`src/rtl/otp_pkg.sv`:
```
`default_nettype none
// ============================================================================
// Module      : otp_pkg
// Description : Shared encodings for the OTP host sequencer: controller mode
//               codes, command opcodes, sequencer state enum and the nominal
//               read-strobe latency.
//               Optional feature macro: OTP_VERIFY_EN (adds verify states).
// Revision    : 1.0 - initial release
// ============================================================================
package otp_pkg;

  // Mode codes driven to the OTP array controller
  localparam logic [1:0] MODE_WRITING = 2'b00;
  localparam logic [1:0] MODE_READING = 2'b01;
  localparam logic [1:0] MODE_IDLE    = 2'b10;

  // Cycles from the issue edge to the controller's nominal reading strobe
  localparam int NOMINAL_RD_LATENCY = 4;

  // Command opcode carried on req_op
  typedef enum logic {
    OP_PROG = 1'b0,
    OP_READ = 1'b1
  } op_e;

  // Sequencer states
  typedef enum logic [2:0] {
    S_IDLE      = 3'd0,
    S_ISSUE     = 3'd1,
    S_WAIT_RD   = 3'd2,
    S_WAIT_WR   = 3'd3,
    S_RESP      = 3'd4
`ifdef OTP_VERIFY_EN
    ,
    S_VFY_ISSUE = 3'd5,
    S_VFY_WAIT  = 3'd6
`endif
  } state_e;

endpackage : otp_pkg
`default_nettype wire

```
`src/rtl/otp_cycle_timer.sv`:
```
`default_nettype none
// ============================================================================
// Module      : otp_cycle_timer
// Description : Loadable saturating up-counter with synchronous clear, count
//               enable and a terminal-count compare against a run-time value.
//               Shared by the write wait and the read timeout.
// Revision    : 1.0 - initial release
// ============================================================================
module otp_cycle_timer #(
  parameter int CNT_W = 4
) (
  input  logic             clk,
  input  logic             reset,
  input  logic             clear_i,
  input  logic             load_i,
  input  logic [CNT_W-1:0] load_val_i,
  input  logic             en_i,
  input  logic [CNT_W-1:0] tc_val_i,
  output logic             tc_o
);

  localparam logic [CNT_W-1:0] CNT_MAX = '1;

  logic [CNT_W-1:0] count_q;
  logic [CNT_W-1:0] count_d;

  // Next count: clear beats load beats increment; stick at all-ones
  always_comb begin
    count_d = count_q;
    if (clear_i) begin
      count_d = '0;
    end else if (load_i) begin
      count_d = load_val_i;
    end else if (en_i && (count_q != CNT_MAX)) begin
      count_d = count_q + CNT_W'(1);
    end
  end

  // Counter register
  always_ff @(posedge clk) begin
    if (reset) begin
      count_q <= '0;
    end else begin
      count_q <= count_d;
    end
  end

  assign tc_o = (count_q == tc_val_i);

endmodule : otp_cycle_timer
`default_nettype wire

```
`src/rtl/otp_host_sequencer.sv`:
```
`default_nettype none
// ============================================================================
// Module      : otp_host_sequencer
// Description : Initiator for the OTP array controller mode/addr interface.
//               Accepts one read/program command at a time, emits a single
//               cycle mode pulse, holds addr for the whole operation, waits
//               for the read strobe or the program sequence, and returns a
//               response on a valid/ready channel.
//               Optional feature macro: OTP_VERIFY_EN (read-back verify after
//               every program).
// Revision    : 1.0 - initial release
// ============================================================================
module otp_host_sequencer
  import otp_pkg::*;
#(
  parameter int WRITE_CYCLES = 12,
  parameter int READ_TIMEOUT = 8,
  parameter int CNT_W        = 4
) (
  input  logic       clk,
  input  logic       reset,
  input  logic       req_valid,
  output logic       req_ready,
  input  logic       req_op,
  input  logic [1:0] req_addr,
  output logic       rsp_valid,
  input  logic       rsp_ready,
  output logic       rsp_data,
  output logic       rsp_err,
  output logic [1:0] mode,
  output logic [1:0] addr,
  input  logic       reading,
  input  logic       sense_in
);

  // Terminal counts: the timer starts at 0 on the first wait cycle
  localparam logic [CNT_W-1:0] WR_TC = CNT_W'(WRITE_CYCLES - 1);
  localparam logic [CNT_W-1:0] RD_TC = CNT_W'(READ_TIMEOUT - 1);

  state_e     state_q;
  op_e        op_q;
  logic [1:0] addr_q;
  logic [1:0] mode_q;
  logic       req_ready_q;
  logic       rsp_valid_q;
  logic       rsp_data_q;
  logic       rsp_err_q;

  logic             tmr_clear;
  logic             tmr_en;
  logic [CNT_W-1:0] tmr_tc_val;
  logic             tmr_tc;

  // Timer control: cleared in issue cycles, counting in wait states
  always_comb begin
    tmr_clear  = (state_q == S_ISSUE);
    tmr_en     = (state_q == S_WAIT_RD) || (state_q == S_WAIT_WR);
    tmr_tc_val = (state_q == S_WAIT_WR) ? WR_TC : RD_TC;
`ifdef OTP_VERIFY_EN
    tmr_clear  = tmr_clear || (state_q == S_VFY_ISSUE);
    tmr_en     = tmr_en || (state_q == S_VFY_WAIT);
`endif
  end

  otp_cycle_timer #(
    .CNT_W (CNT_W)
  ) u_timer (
    .clk        (clk),
    .reset      (reset),
    .clear_i    (tmr_clear),
    .load_i     (1'b0),
    .load_val_i ({CNT_W{1'b0}}),
    .en_i       (tmr_en),
    .tc_val_i   (tmr_tc_val),
    .tc_o       (tmr_tc)
  );

  // Sequencer FSM with all interface outputs registered
  always_ff @(posedge clk) begin
    if (reset) begin
      state_q     <= S_IDLE;
      op_q        <= OP_PROG;
      addr_q      <= 2'b00;
      mode_q      <= MODE_IDLE;
      req_ready_q <= 1'b1;
      rsp_valid_q <= 1'b0;
      rsp_data_q  <= 1'b0;
      rsp_err_q   <= 1'b0;
    end else begin
      case (state_q)
        S_IDLE: begin
          if (req_valid) begin
            op_q        <= op_e'(req_op);
            addr_q      <= req_addr;
            mode_q      <= (op_e'(req_op) == OP_READ) ? MODE_READING : MODE_WRITING;
            req_ready_q <= 1'b0;
            state_q     <= S_ISSUE;
          end
        end
        S_ISSUE: begin
          mode_q  <= MODE_IDLE;
          state_q <= (op_q == OP_READ) ? S_WAIT_RD : S_WAIT_WR;
        end
        S_WAIT_RD: begin
          // A strobe on the timeout cycle still counts as a good read
          if (reading) begin
            rsp_data_q  <= sense_in;
            rsp_err_q   <= 1'b0;
            rsp_valid_q <= 1'b1;
            state_q     <= S_RESP;
          end else if (tmr_tc) begin
            rsp_data_q  <= 1'b0;
            rsp_err_q   <= 1'b1;
            rsp_valid_q <= 1'b1;
            state_q     <= S_RESP;
          end
        end
        S_WAIT_WR: begin
          if (tmr_tc) begin
`ifdef OTP_VERIFY_EN
            mode_q      <= MODE_READING;
            state_q     <= S_VFY_ISSUE;
`else
            rsp_data_q  <= 1'b0;
            rsp_err_q   <= 1'b0;
            rsp_valid_q <= 1'b1;
            state_q     <= S_RESP;
`endif
          end
        end
`ifdef OTP_VERIFY_EN
        S_VFY_ISSUE: begin
          mode_q  <= MODE_IDLE;
          state_q <= S_VFY_WAIT;
        end
        S_VFY_WAIT: begin
          // A programmed cell must read back as 1
          if (reading) begin
            rsp_data_q  <= sense_in;
            rsp_err_q   <= ~sense_in;
            rsp_valid_q <= 1'b1;
            state_q     <= S_RESP;
          end else if (tmr_tc) begin
            rsp_data_q  <= 1'b0;
            rsp_err_q   <= 1'b1;
            rsp_valid_q <= 1'b1;
            state_q     <= S_RESP;
          end
        end
`endif
        S_RESP: begin
          if (rsp_ready) begin
            rsp_valid_q <= 1'b0;
            req_ready_q <= 1'b1;
            state_q     <= S_IDLE;
          end
        end
        default: begin
          mode_q      <= MODE_IDLE;
          rsp_valid_q <= 1'b0;
          req_ready_q <= 1'b1;
          state_q     <= S_IDLE;
        end
      endcase
    end
  end

  assign req_ready = req_ready_q;
  assign rsp_valid = rsp_valid_q;
  assign rsp_data  = rsp_data_q;
  assign rsp_err   = rsp_err_q;
  assign mode      = mode_q;
  assign addr      = addr_q;

endmodule : otp_host_sequencer
`default_nettype wire

```
`config.mk`:
```
export PLATFORM = asap7
export DESIGN_NAME = otp_host_sequencer
export DESIGN_NICKNAME = d
export VERILOG_FILES = /design/src/rtl/otp_pkg.sv /design/src/rtl/otp_cycle_timer.sv /design/src/rtl/otp_host_sequencer.sv
export SDC_FILE = /design/constraint.sdc
export NUM_CORES = 1
export LEC_CHECK = 0
export ABC_AREA = 1
export BUFFER_PORTS_ARGS = -buffer_cell BUFx2_ASAP7_75t_R
export CAP_MARGIN = 20
export CORE_ASPECT_RATIO = 1.1
export CORE_MARGIN = 2.5
export CORE_UTILIZATION = 49
export CORNER = WC
export CTS_BUF_LIST = BUFx16f_ASAP7_75t_R
export DETAILED_ROUTE_END_ITERATION = 10
export PLACE_DENSITY = 0.86
export SLEW_MARGIN = 20
export SYNTH_ARGS = -nofsm -noshare
export SYNTH_HDL_FRONTEND = slang
export SYNTH_SLANG_ARGS = --single-unit
```
`constraint.sdc`:
```
# times in ps, capacitances in fF
create_clock -name clk -period 330 [get_ports clk]
set_input_delay 82.5 -clock clk [delete_from_list [all_inputs] [get_ports clk]]
set_output_delay 82.5 -clock clk [all_outputs]
set_load 2 [all_outputs]
```
==> flow_summary.toml, run 1 <==
[run_status]
outcome = "completed"

[grt]
grt_overflow = 0
grt_pass1_wl_um = 447
grt_use_total = 0.0342
grt_max_degree = 10
grt_pass1_vias = 1019

[detailed_routing]
wl_um = 270
final_antenna_net_count = 0
drt_iter0_markers = 6
route.m3.wl_um = 138
vias = 938
drc = 0
wire_per_inst_um = 1.48
vias_per_cell = 5.15
wl_m2_um = 85
first_pass_iters = 2
route.m4.wl_um = 26

[flow_run]
maxCapViolCount = 0

[logic_synthesis]
synth_top_area_frac = 0.366
syn_area_um2 = 12.8
synth_nets = 118
netlist_instances = 109
synth_seq_cells = 16
synth_ff_type = "DFFHQNx1"
synth_fa_ha_area_frac = 0
ys_top_cells_by_area = "DFFHQNx1 37%, NAND2x1 11%, AOI21x1 10%, NOR2x1 7.5%, INVx1 6.9%"
synth_top_cell_by_area = "DFFHQNx1"
synth_comb_area_leader = "simple AND/OR/NAND/NOR gates"
avgSynthCellArea_um2 = 0.117
synth_seq_area_share = 0.366
yosysUniqueCellTypes = 22
yosysWarnings = 1
synth_xor_xnor_area_share = 0
synth-compound-area-share = 0.232
synthSimpleGateAreaFrac = 0.299
synthArstFlopShare = 0

[clocking]
cts_tree = "done"
clock_sinks = 16
cts_max_level = 1
clockBufferDepth = 2
numCtsBuffers = 3
root_buffer = "BUFx16f"
path_clk_slew_ps = 14
postCtsHoldBufs = 0
insertion_delay_ps = 50

[power]
peakVddDrop_uv = 5630
p_leak_uw = 0.220
power_uw = 227
p_per_area_mw_per_mm2 = 13100

[floorplanning]
core.rowCount = 19
die_area_um2 = 102
die_h_um = 10.4
die_w_um = 9.87
io_pins = 17
start_util = 0.517
core_um2 = 24.7

[placement]
place_inst = 174
io_buffers = 16
post-dp-hpwl_um = 219
pre_cts_ws_ps = -16.5
place_congestion = 0.490

[critical_path]
critPathKind = "reg -> reg"
crit_path_end_kind = "flip-flop"
start_kind = "flip-flop"
required_ps = 360
crit_fanout = 5
crit_arrival_ps = 356
reg2regPathDepth = 8

[cells_and_area]
multi_input_area_um2 = 6.78
regArea_um2 = 4.67
nets = 154
fillers = 109
fin_cells = 182
syn_to_final_growth_pct = 35.9
diodes = 0
drive_gt1_frac = 0.389

[sta]
holdWs_ps = 65.9
rsz0062_at_grt = "true"
hold_viol = 0
setup_viol = 0
skew_ps = 1.70
slew_viol_final = 0
worstMarginPinSlew_ps = 96.4
finalCritPeriodShare = 0.987
setup_slack_ps = 4.28
slew_headroom = 0.699
tns_ps = 0
period_needed_ps = 326
clock.fmax_ghz = 3.07

[worst_hold_path]
hold_class = "in -> reg"
holdPathStages = 2
==> cell usage after synthesis, types with 2 or more instances <==
cell type,instances
INVx1,20
DFFHQNx1,16
NAND2x1,16
AOI21x1,11
NOR2x1,11
AO21x1,7
OA21x2,7
OAI21x1,3
AND2x2,2
AND3x1,2
NAND2x2,2
OR3x1,2
==> flip-flops by register name (all words and copies together) (netlist names) <==
signal,flops
rsp_err,1
op_q,1
req_ready,1
state_q,3
rsp_valid,1
addr,2
rsp_data,1
u_timer.count_q,4
mode,2
==> per-stage QoR <==
step	util	area, um^2
2_1_floorplan	-	12.8
3_3_place_gp	0.645	15.9
3_5_place_dp	0.645	15.9
4_1_cts	0.692	17.1
5_1_grt	0.703	17.3
6_report	0.703	17.3
==> final cells by class <==
class                   count  area share
multi-input cells          68       0.391
repair buffers             33       0.153
inverters                  23      0.0639
flip-flops and latches     16       0.269
well taps                  38      0.0639
clock buffers               3      0.0555
clock inverters             1     0.00336
==> critical path, cell delays in order (launching register included) <==
cell	delay (ps)
DFFHQNx1	111
INVx2	28
NOR2x2	27
AND2x4	34
AOI21x1	18
BUFx6f	34
INVx1	15
NOR2x1	18
AOI21x1	19
==> logic make-up after synthesis <==
logic type,count (synthesis)
AOI/OAI and AO/OA,28
buffers and inverters,25
DFF,16
and+or+nand+nor,40
==> cell usage in the layout, fill, tap and decap left out <==
master    count
AND2x4        1
OR2x2         1
INVx4         1
BUFx2        28
NOR2x2        1
BUFx6f        3
NOR2x1       11
OA21x2        7
OAI21x1       3
NAND2x1      16
INVx2         3
INVx1        19
AND3x2        1
INVx3         1
BUFx3         2
AND3x1        2
DFFHQNx1     16
OR3x1         2
AOI21x1      11
NAND2x2       2
AND2x2        2
NOR3x1        1
AO21x1        7
BUFx16f       3
==> metal layers <==
layer  track usage  vias up  share of wire
M1               -      405              -
M5          0.0202        0          0.070
M3          0.0739       44           0.51
M6               0        0              0
M7               0        -              0
M2          0.0520      474           0.31
M4          0.0203       15          0.096
==> what timing repair did <==
item	4_1_cts	5_1_grt
setup buffers	1	3
pin swaps	0	2
setup endpoints to repair	4	8
gates resized for setup	0	2
==> power breakdown <==
| group | internal (uW) | switching [uW] |
|---|---|---|
| clock network | 49.7 | 19.1 |
| registers | 61.3 | 5.66 |
| logic | 42.0 | 48.8 |
| total | 153 | 73.6 |
==> worst paths after layout <==
kind              slack [ps]                 end               start
setup / recovery           4          state_q[1]          state_q[0]
hold / removal            66             mode[0]               reset
setup reg to reg           4          state_q[1]          state_q[0]
hold reg to reg           81  u_timer.count_q[1]  u_timer.count_q[1]
(Power assumes the default switching activity.)
==> run 2: changes to the inputs <==
--- a/config.mk
+++ b/config.mk
@@ -14,7 +14,7 @@
 export CORNER = WC
 export CTS_BUF_LIST = BUFx16f_ASAP7_75t_R
 export DETAILED_ROUTE_END_ITERATION = 10
-export PLACE_DENSITY = 0.86
+export PLACE_DENSITY = 0.83
 export SLEW_MARGIN = 20
 export SYNTH_ARGS = -nofsm -noshare
 export SYNTH_HDL_FRONTEND = slang
==> run 2 against run 1 <==
Against the previous run:
- maximum frequency rose by 0.73%
- via count is 9.3% higher
- first-iteration DRC count rose to 4.8 times the previous value
- wire length up 0.37%
- register-to-register slack improved by 2 ps
==> flow_summary.toml, run 2 (same netlist as run 1, synthesis figures left out) <==
[run_status]
outcome = "completed"

[detailed_routing]
vias = 1025
drt_iter0_markers = 29
first_pass_iters = 4
wire_per_inst_um = 1.43
final_antenna_net_count = 0
drc = 0
wl_um = 271
vias_per_cell = 5.39

[critical_path]
path_cells = "BUFx6f > NAND2x2 > NOR2x2 > AND2x4 > AOI21x1 > BUFx6f > NAND2x1 > OA21x2"
crit_path_end_kind = "flip-flop"
r2r-end = "state_q[0]"
path_common_cell = "BUFx6f"
cp_top_family = "simple AND/OR/NAND/NOR gates"
crit_fanout = 4
critical_path.slowest_cell = "DFFHQNx1"
rrSetupSlack_ps = 7
critPathKind = "reg -> reg"
crit_buf_inv = 2
required_ps = 375
start_kind = "flip-flop"
r2r-start = "state_q[2]"
reg2regPathDepth = 8
slowest_delay_ps = 82
crit_arrival_ps = 369

[grt]
grt_pass1_vias = 1013
grt_max_degree = 10
grt_pass1_wl_um = 437
grt_use_total = 0.0333
grt_overflow = 0

[floorplanning]
io_pins = 17
start_util = 0.517
core.rowCount = 19
die_h_um = 10.4
core_um2 = 24.7
die_w_um = 9.87
die_area_um2 = 102

[clocking]
numCtsBuffers = 3
clock_sinks = 16
cts_tree = "done"
insertion_delay_ps = 50
cts_max_level = 1
clockBufferDepth = 2
root_buffer = "BUFx16f"
postCtsHoldBufs = 0
path_clk_slew_ps = 14

[sta]
setup_viol = 0
holdWs_ps = 66.0
finalCritPeriodShare = 0.980
clock.fmax_ghz = 3.09
period_needed_ps = 323
tns_ps = 0
slew_viol_final = 0
setup_slack_ps = 6.65
rsz0062_at_grt = "true"
skew_ps = 2.01
hold_viol = 0
worstMarginPinSlew_ps = 92.6
slew_headroom = 0.711

[worst_hold_path]
hold_class = "in -> reg"
holdPathStages = 2
min_to = "mode[0]"
worstHoldStart = "reset"

[power]
peakVddDrop_uv = 6270
p_int_uw = 158
swShare = 0.323
pwr-share-clk = 0.296
power.switching_uw = 75.2
seq_power_share = 0.286
combPwrFrac = 0.418
p_per_area_mw_per_mm2 = 12900
p_leak_uw = 0.236

[placement]
place_area_um2 = 16.7
io_buffers = 16
place_congestion = 0.501
post-dp-hpwl_um = 220
pre_cts_ws_ps = -8.73

[cells_and_area]
drive_gt1_frac = 0.434
design_area_um2 = 18.1
final_common_cell = "BUFx2"
layout_common_cells = "36 x BUFx2, 18 x INVx1, 16 x DFFHQNx1"
top_register = "u_timer.count_q"
syn_to_final_growth_pct = 41.5
nets = 162
diodes = 0
largest_register_ffs = 4
largestRegisters = "u_timer.count_q x4, state_q x3"

[flow_run]
maxCapViolCount = 0
[run 2: changes by cell type in the layout (fill, tap and decap cells not counted), sizes merged]
cell / delta
BUF: +8
[run 2: how the worst max path moves through the flow]
stage,startpoint,to,slack (ps),depth (start not counted)
6_report,state_q[2],state_q[0],7,8
5_1_grt,state_q[2],state_q[1],-2,8
4_1_cts,state_q[0],state_q[1],3,8
3_5_place_dp,state_q[2],u_timer.count_q[1],-9,6
3_3_place_gp,state_q[2],state_q[2],-0.3,7
2_1_floorplan,state_q[1],state_q[0],-17,6
[run 2: metal layers]
layer  global-route usage  part of all wire  wire (um)  vias to the layer above
M1                      -                 -          -                      421
M2                 0.0506              0.30         81                      542
M3                 0.0716              0.52        141                       45
M4                 0.0196              0.11         29                       17
M5                 0.0206             0.070         19                        0
M6                      0                 0          0                        0
M7                      0                 0          0                        -
[run 2: worst reg2reg max path: stages, from the launching register on]
cell and delay [ps]:
DFFHQNx1 82, BUFx6f 39, NAND2x2 27, NOR2x2 24, AND2x4 35, AOI21x1 25
BUFx6f 37, NAND2x1 14, OA21x2 36
[run 2: layout make-up]
type,count,area [um^2]
Multi-Input combinational cell,68,6.84
Fill cell,109,6.60
Sequential cell,16,4.67
Timing Repair Buffer,41,3.30
Inverter,23,1.12
Tap cell,38,1.11
Clock buffer,3,0.962
Clock inverter,1,0.0583
[run 2: stage by stage]
| stage | total power [uW] | cells | util |
|---|---|---|---|
| 2_1_floorplan | 132 | 109 | - |
| 3_3_place_gp | 159 | 183 | 0.675 |
| 3_5_place_dp | 161 | 183 | 0.675 |
| 4_1_cts | 231 | 188 | 0.723 |
| 5_1_grt | 241 | 190 | 0.732 |
| 6_report | 233 | 190 | 0.732 |
[run 2: power by group through the flow]
| stage | sequential (uW) | clock, uW | combinational [uW] |
|---|---|---|---|
| after floorplan | 67.9 | 0 | 64.0 |
| after global placement | 68.0 | 0 | 90.9 |
| after detailed placement | 68.3 | 0 | 92.5 |
| after CTS | 66.8 | 69.0 | 94.8 |
| after global routing | 66.9 | 71.5 | 102 |
| final | 66.5 | 69.1 | 97.4 |
[run 2: timing repair]
| item | in CTS | in global routing |
|---|---|---|
| setup buffers | 1 | 2 |
| pin swaps | 1 | 4 |
| resized for setup | 1 | 2 |
| setup endpoints to repair | 7 | 5 |
==> run 3: changes to the inputs <==
--- a/config.mk
+++ b/config.mk
@@ -5,16 +5,15 @@
 export SDC_FILE = /design/constraint.sdc
 export NUM_CORES = 1
 export LEC_CHECK = 0
-export ABC_AREA = 1
 export BUFFER_PORTS_ARGS = -buffer_cell BUFx2_ASAP7_75t_R
 export CAP_MARGIN = 20
 export CORE_ASPECT_RATIO = 1.1
 export CORE_MARGIN = 2.5
-export CORE_UTILIZATION = 49
+export CORE_UTILIZATION = 51
 export CORNER = WC
 export CTS_BUF_LIST = BUFx16f_ASAP7_75t_R
 export DETAILED_ROUTE_END_ITERATION = 10
-export PLACE_DENSITY = 0.83
+export PLACE_DENSITY = 0.85
 export SLEW_MARGIN = 20
 export SYNTH_ARGS = -nofsm -noshare
 export SYNTH_HDL_FRONTEND = slang
==> run 3 against run 2 <==
Against the previous run:
- critical path type unchanged
- clock skew hardly changed
- wire length is 4.8% higher
- first-iteration DRC count is 69% lower
- critical path depth is 4 lower
- flip-flop and latch count stayed put
- area after synthesis is 14% higher
- synthesized cell count is 4.6% higher
- hold slack better by 12 ps
- global-route usage hardly changed
- critical endpoint unchanged
==> flow_summary.toml, run 3 <==
[detailed_routing]
drc = 0
wire_per_inst_um = 1.65
vias_per_cell = 6.10
wl_um = 284
first_pass_iters = 2
final_antenna_net_count = 0
vias = 1049
drt_iter0_markers = 9

[power]
pwr-share-clk = 0.431
peakVddDrop_uv = 9030
p_per_area_mw_per_mm2 = 8870
p_leak_uw = 0.227
p_int_uw = 117
swShare = 0.236
combPwrFrac = 0.223
seq_power_share = 0.346
power.switching_uw = 36.3

[clocking]
clockBufferDepth = 2
clock_sinks = 16
root_buffer = "BUFx16f"
cts_resized = 0
numCtsBuffers = 3
path_clk_slew_ps = 13
insertion_delay_ps = 49
cts_setup_buffers = 0
cts_max_level = 1
postCtsHoldBufs = 0
cts_tree = "done"

[placement]
io_buffers = 16
place_area_um2 = 16.4
post-dp-hpwl_um = 233
place_congestion = 0.475

[logic_synthesis]
avgSynthCellArea_um2 = 0.127
syn_area_um2 = 14.5
yosysUniqueCellTypes = 28
synth_top_area_frac = 0.322
ys_top_cells_by_area = "DFFHQNx1 32%, AOI221x1 5.6%, OA21x2 5.6%, AND2x2 4.8%, INVx1 4.5%"
synthArstFlopShare = 0
synth_seq_area_share = 0.322
synth_seq_cells = 16
yosysMostFrequentCell = "DFFHQNx1"
netlist_instances = 114
yosysWarnings = 1
synth_ff_type = "DFFHQNx1"
synth_nets = 123
synth_common_cells = "16 x DFFHQNx1, 15 x INVx1, 8 x AND2x2, 8 x OA21x2, 7 x OR3x1"
synth_top_cell_by_area = "DFFHQNx1"

[floorplanning]
die_w_um = 10.1
start_util = 0.563
die_area_um2 = 107
die_h_um = 10.6
core.rowCount = 19
core_um2 = 25.8
io_pins = 17

[grt]
grt_pass1_wl_um = 467
grt_overflow = 0
grt_max_degree = 12
grt_use_total = 0.0334
grt_pass1_vias = 992

[worst_hold_path]
hold_class = "in -> reg"
holdPathStages = 3

[run_status]
outcome = "completed"

[critical_path]
required_ps = 371
start_kind = "flip-flop"
crit_arrival_ps = 354
crit_fanout = 7
critPathKind = "reg -> reg"
reg2regPathDepth = 4
crit_path_end_kind = "flip-flop"

[cells_and_area]
largest_register_ffs = 4
top_register = "u_timer.count_q"
drive_gt1_frac = 0.478
syn_to_final_growth_pct = 19.7
nets = 145
final_common_cell = "BUFx2"
largestRegisters = "u_timer.count_q x4, state_q x3"
layout_common_cells = "24 x BUFx2, 16 x DFFHQNx1, 15 x INVx1"
design_area_um2 = 17.4
diodes = 0

[sta]
skew_ps = 1.99
period_needed_ps = 313
setup_viol = 0
slew_viol_final = 0
worstMarginPinSlew_ps = 90.2
clock.fmax_ghz = 3.20
rsz0062_at_grt = "false"
hold_viol = 0
slew_headroom = 0.718
finalCritPeriodShare = 0.947
tns_ps = 0

[flow_run]
maxCapViolCount = 0
## run 3: layer usage
layer	track usage	vias to the layer above	share of wire	wire (um)
M7	0	-	0	0
M6	0	0	0	0
M5	0.00725	0	0.025	7
M4	0.0134	9	0.092	26
M3	0.0665	58	0.50	142
M2	0.0743	550	0.38	107
M1	-	432	-	-
## run 3: cell families (layout without fill, tap and decap cells)
logic type,after synthesis,after routing,share of synthesized area
compound gates,30,30,0.258
buf+inv,27,47,0.153
flops,16,16,0.322
simple gates,41,41,0.267
## run 3: power by group through the flow
stage | registers [uW] | logic (uW) | clock network, uW
after floorplan | 54.8 | 30.4 | 0
after global placement | 54.3 | 34.0 | 0
after detailed placement | 54.3 | 34.3 | 0
after CTS | 53.3 | 34.5 | 66.7
after global routing | 53.5 | 36.1 | 68.2
final | 53.3 | 34.3 | 66.4
## run 3: worst paths after layout
check / startpoint / to / slack, ps
setup / recovery: state_q[2] / state_q[0] / 17
hold / removal: req_op / mode[0] / 78
setup reg to reg: state_q[2] / state_q[0] / 17
hold reg to reg: mode[0] / mode[0] / 99
## run 3: final cells by class
class / instances / area, um^2
Tap cell: 38 / 1.11
Clock buffer: 3 / 0.962
Sequential cell: 16 / 4.67
Multi-Input combinational cell: 71 / 7.63
Timing Repair Buffer: 26 / 2.04
Inverter: 18 / 0.962
Fill cell: 115 / 8.40
## run 3: worst max-delay path: stages, from the launching register on
cell and delay (ps):
DFFHQNx1 107, BUFx2 55, AO21x1 44, OA21x2 43, OA211x2 55
## run 3: stage by stage
| step | cells | setup slack, ps | power (uW) | hold slack, ps | util |
|---|---|---|---|---|---|
| after detailed placement | 169 | 18.0 | 88.6 | 98.0 | 0.637 |
| final | 172 | 17.3 | 154 | 77.6 | 0.674 |
| after CTS | 172 | 17.3 | 154 | 78.0 | 0.674 |
| after global placement | 169 | 25.2 | 88.3 | 98.0 | 0.637 |
| after floorplan | 114 | 5.52 | 85.1 | 94.5 | - |
| after global routing | 172 | 12.8 | 158 | 81.0 | 0.674 |
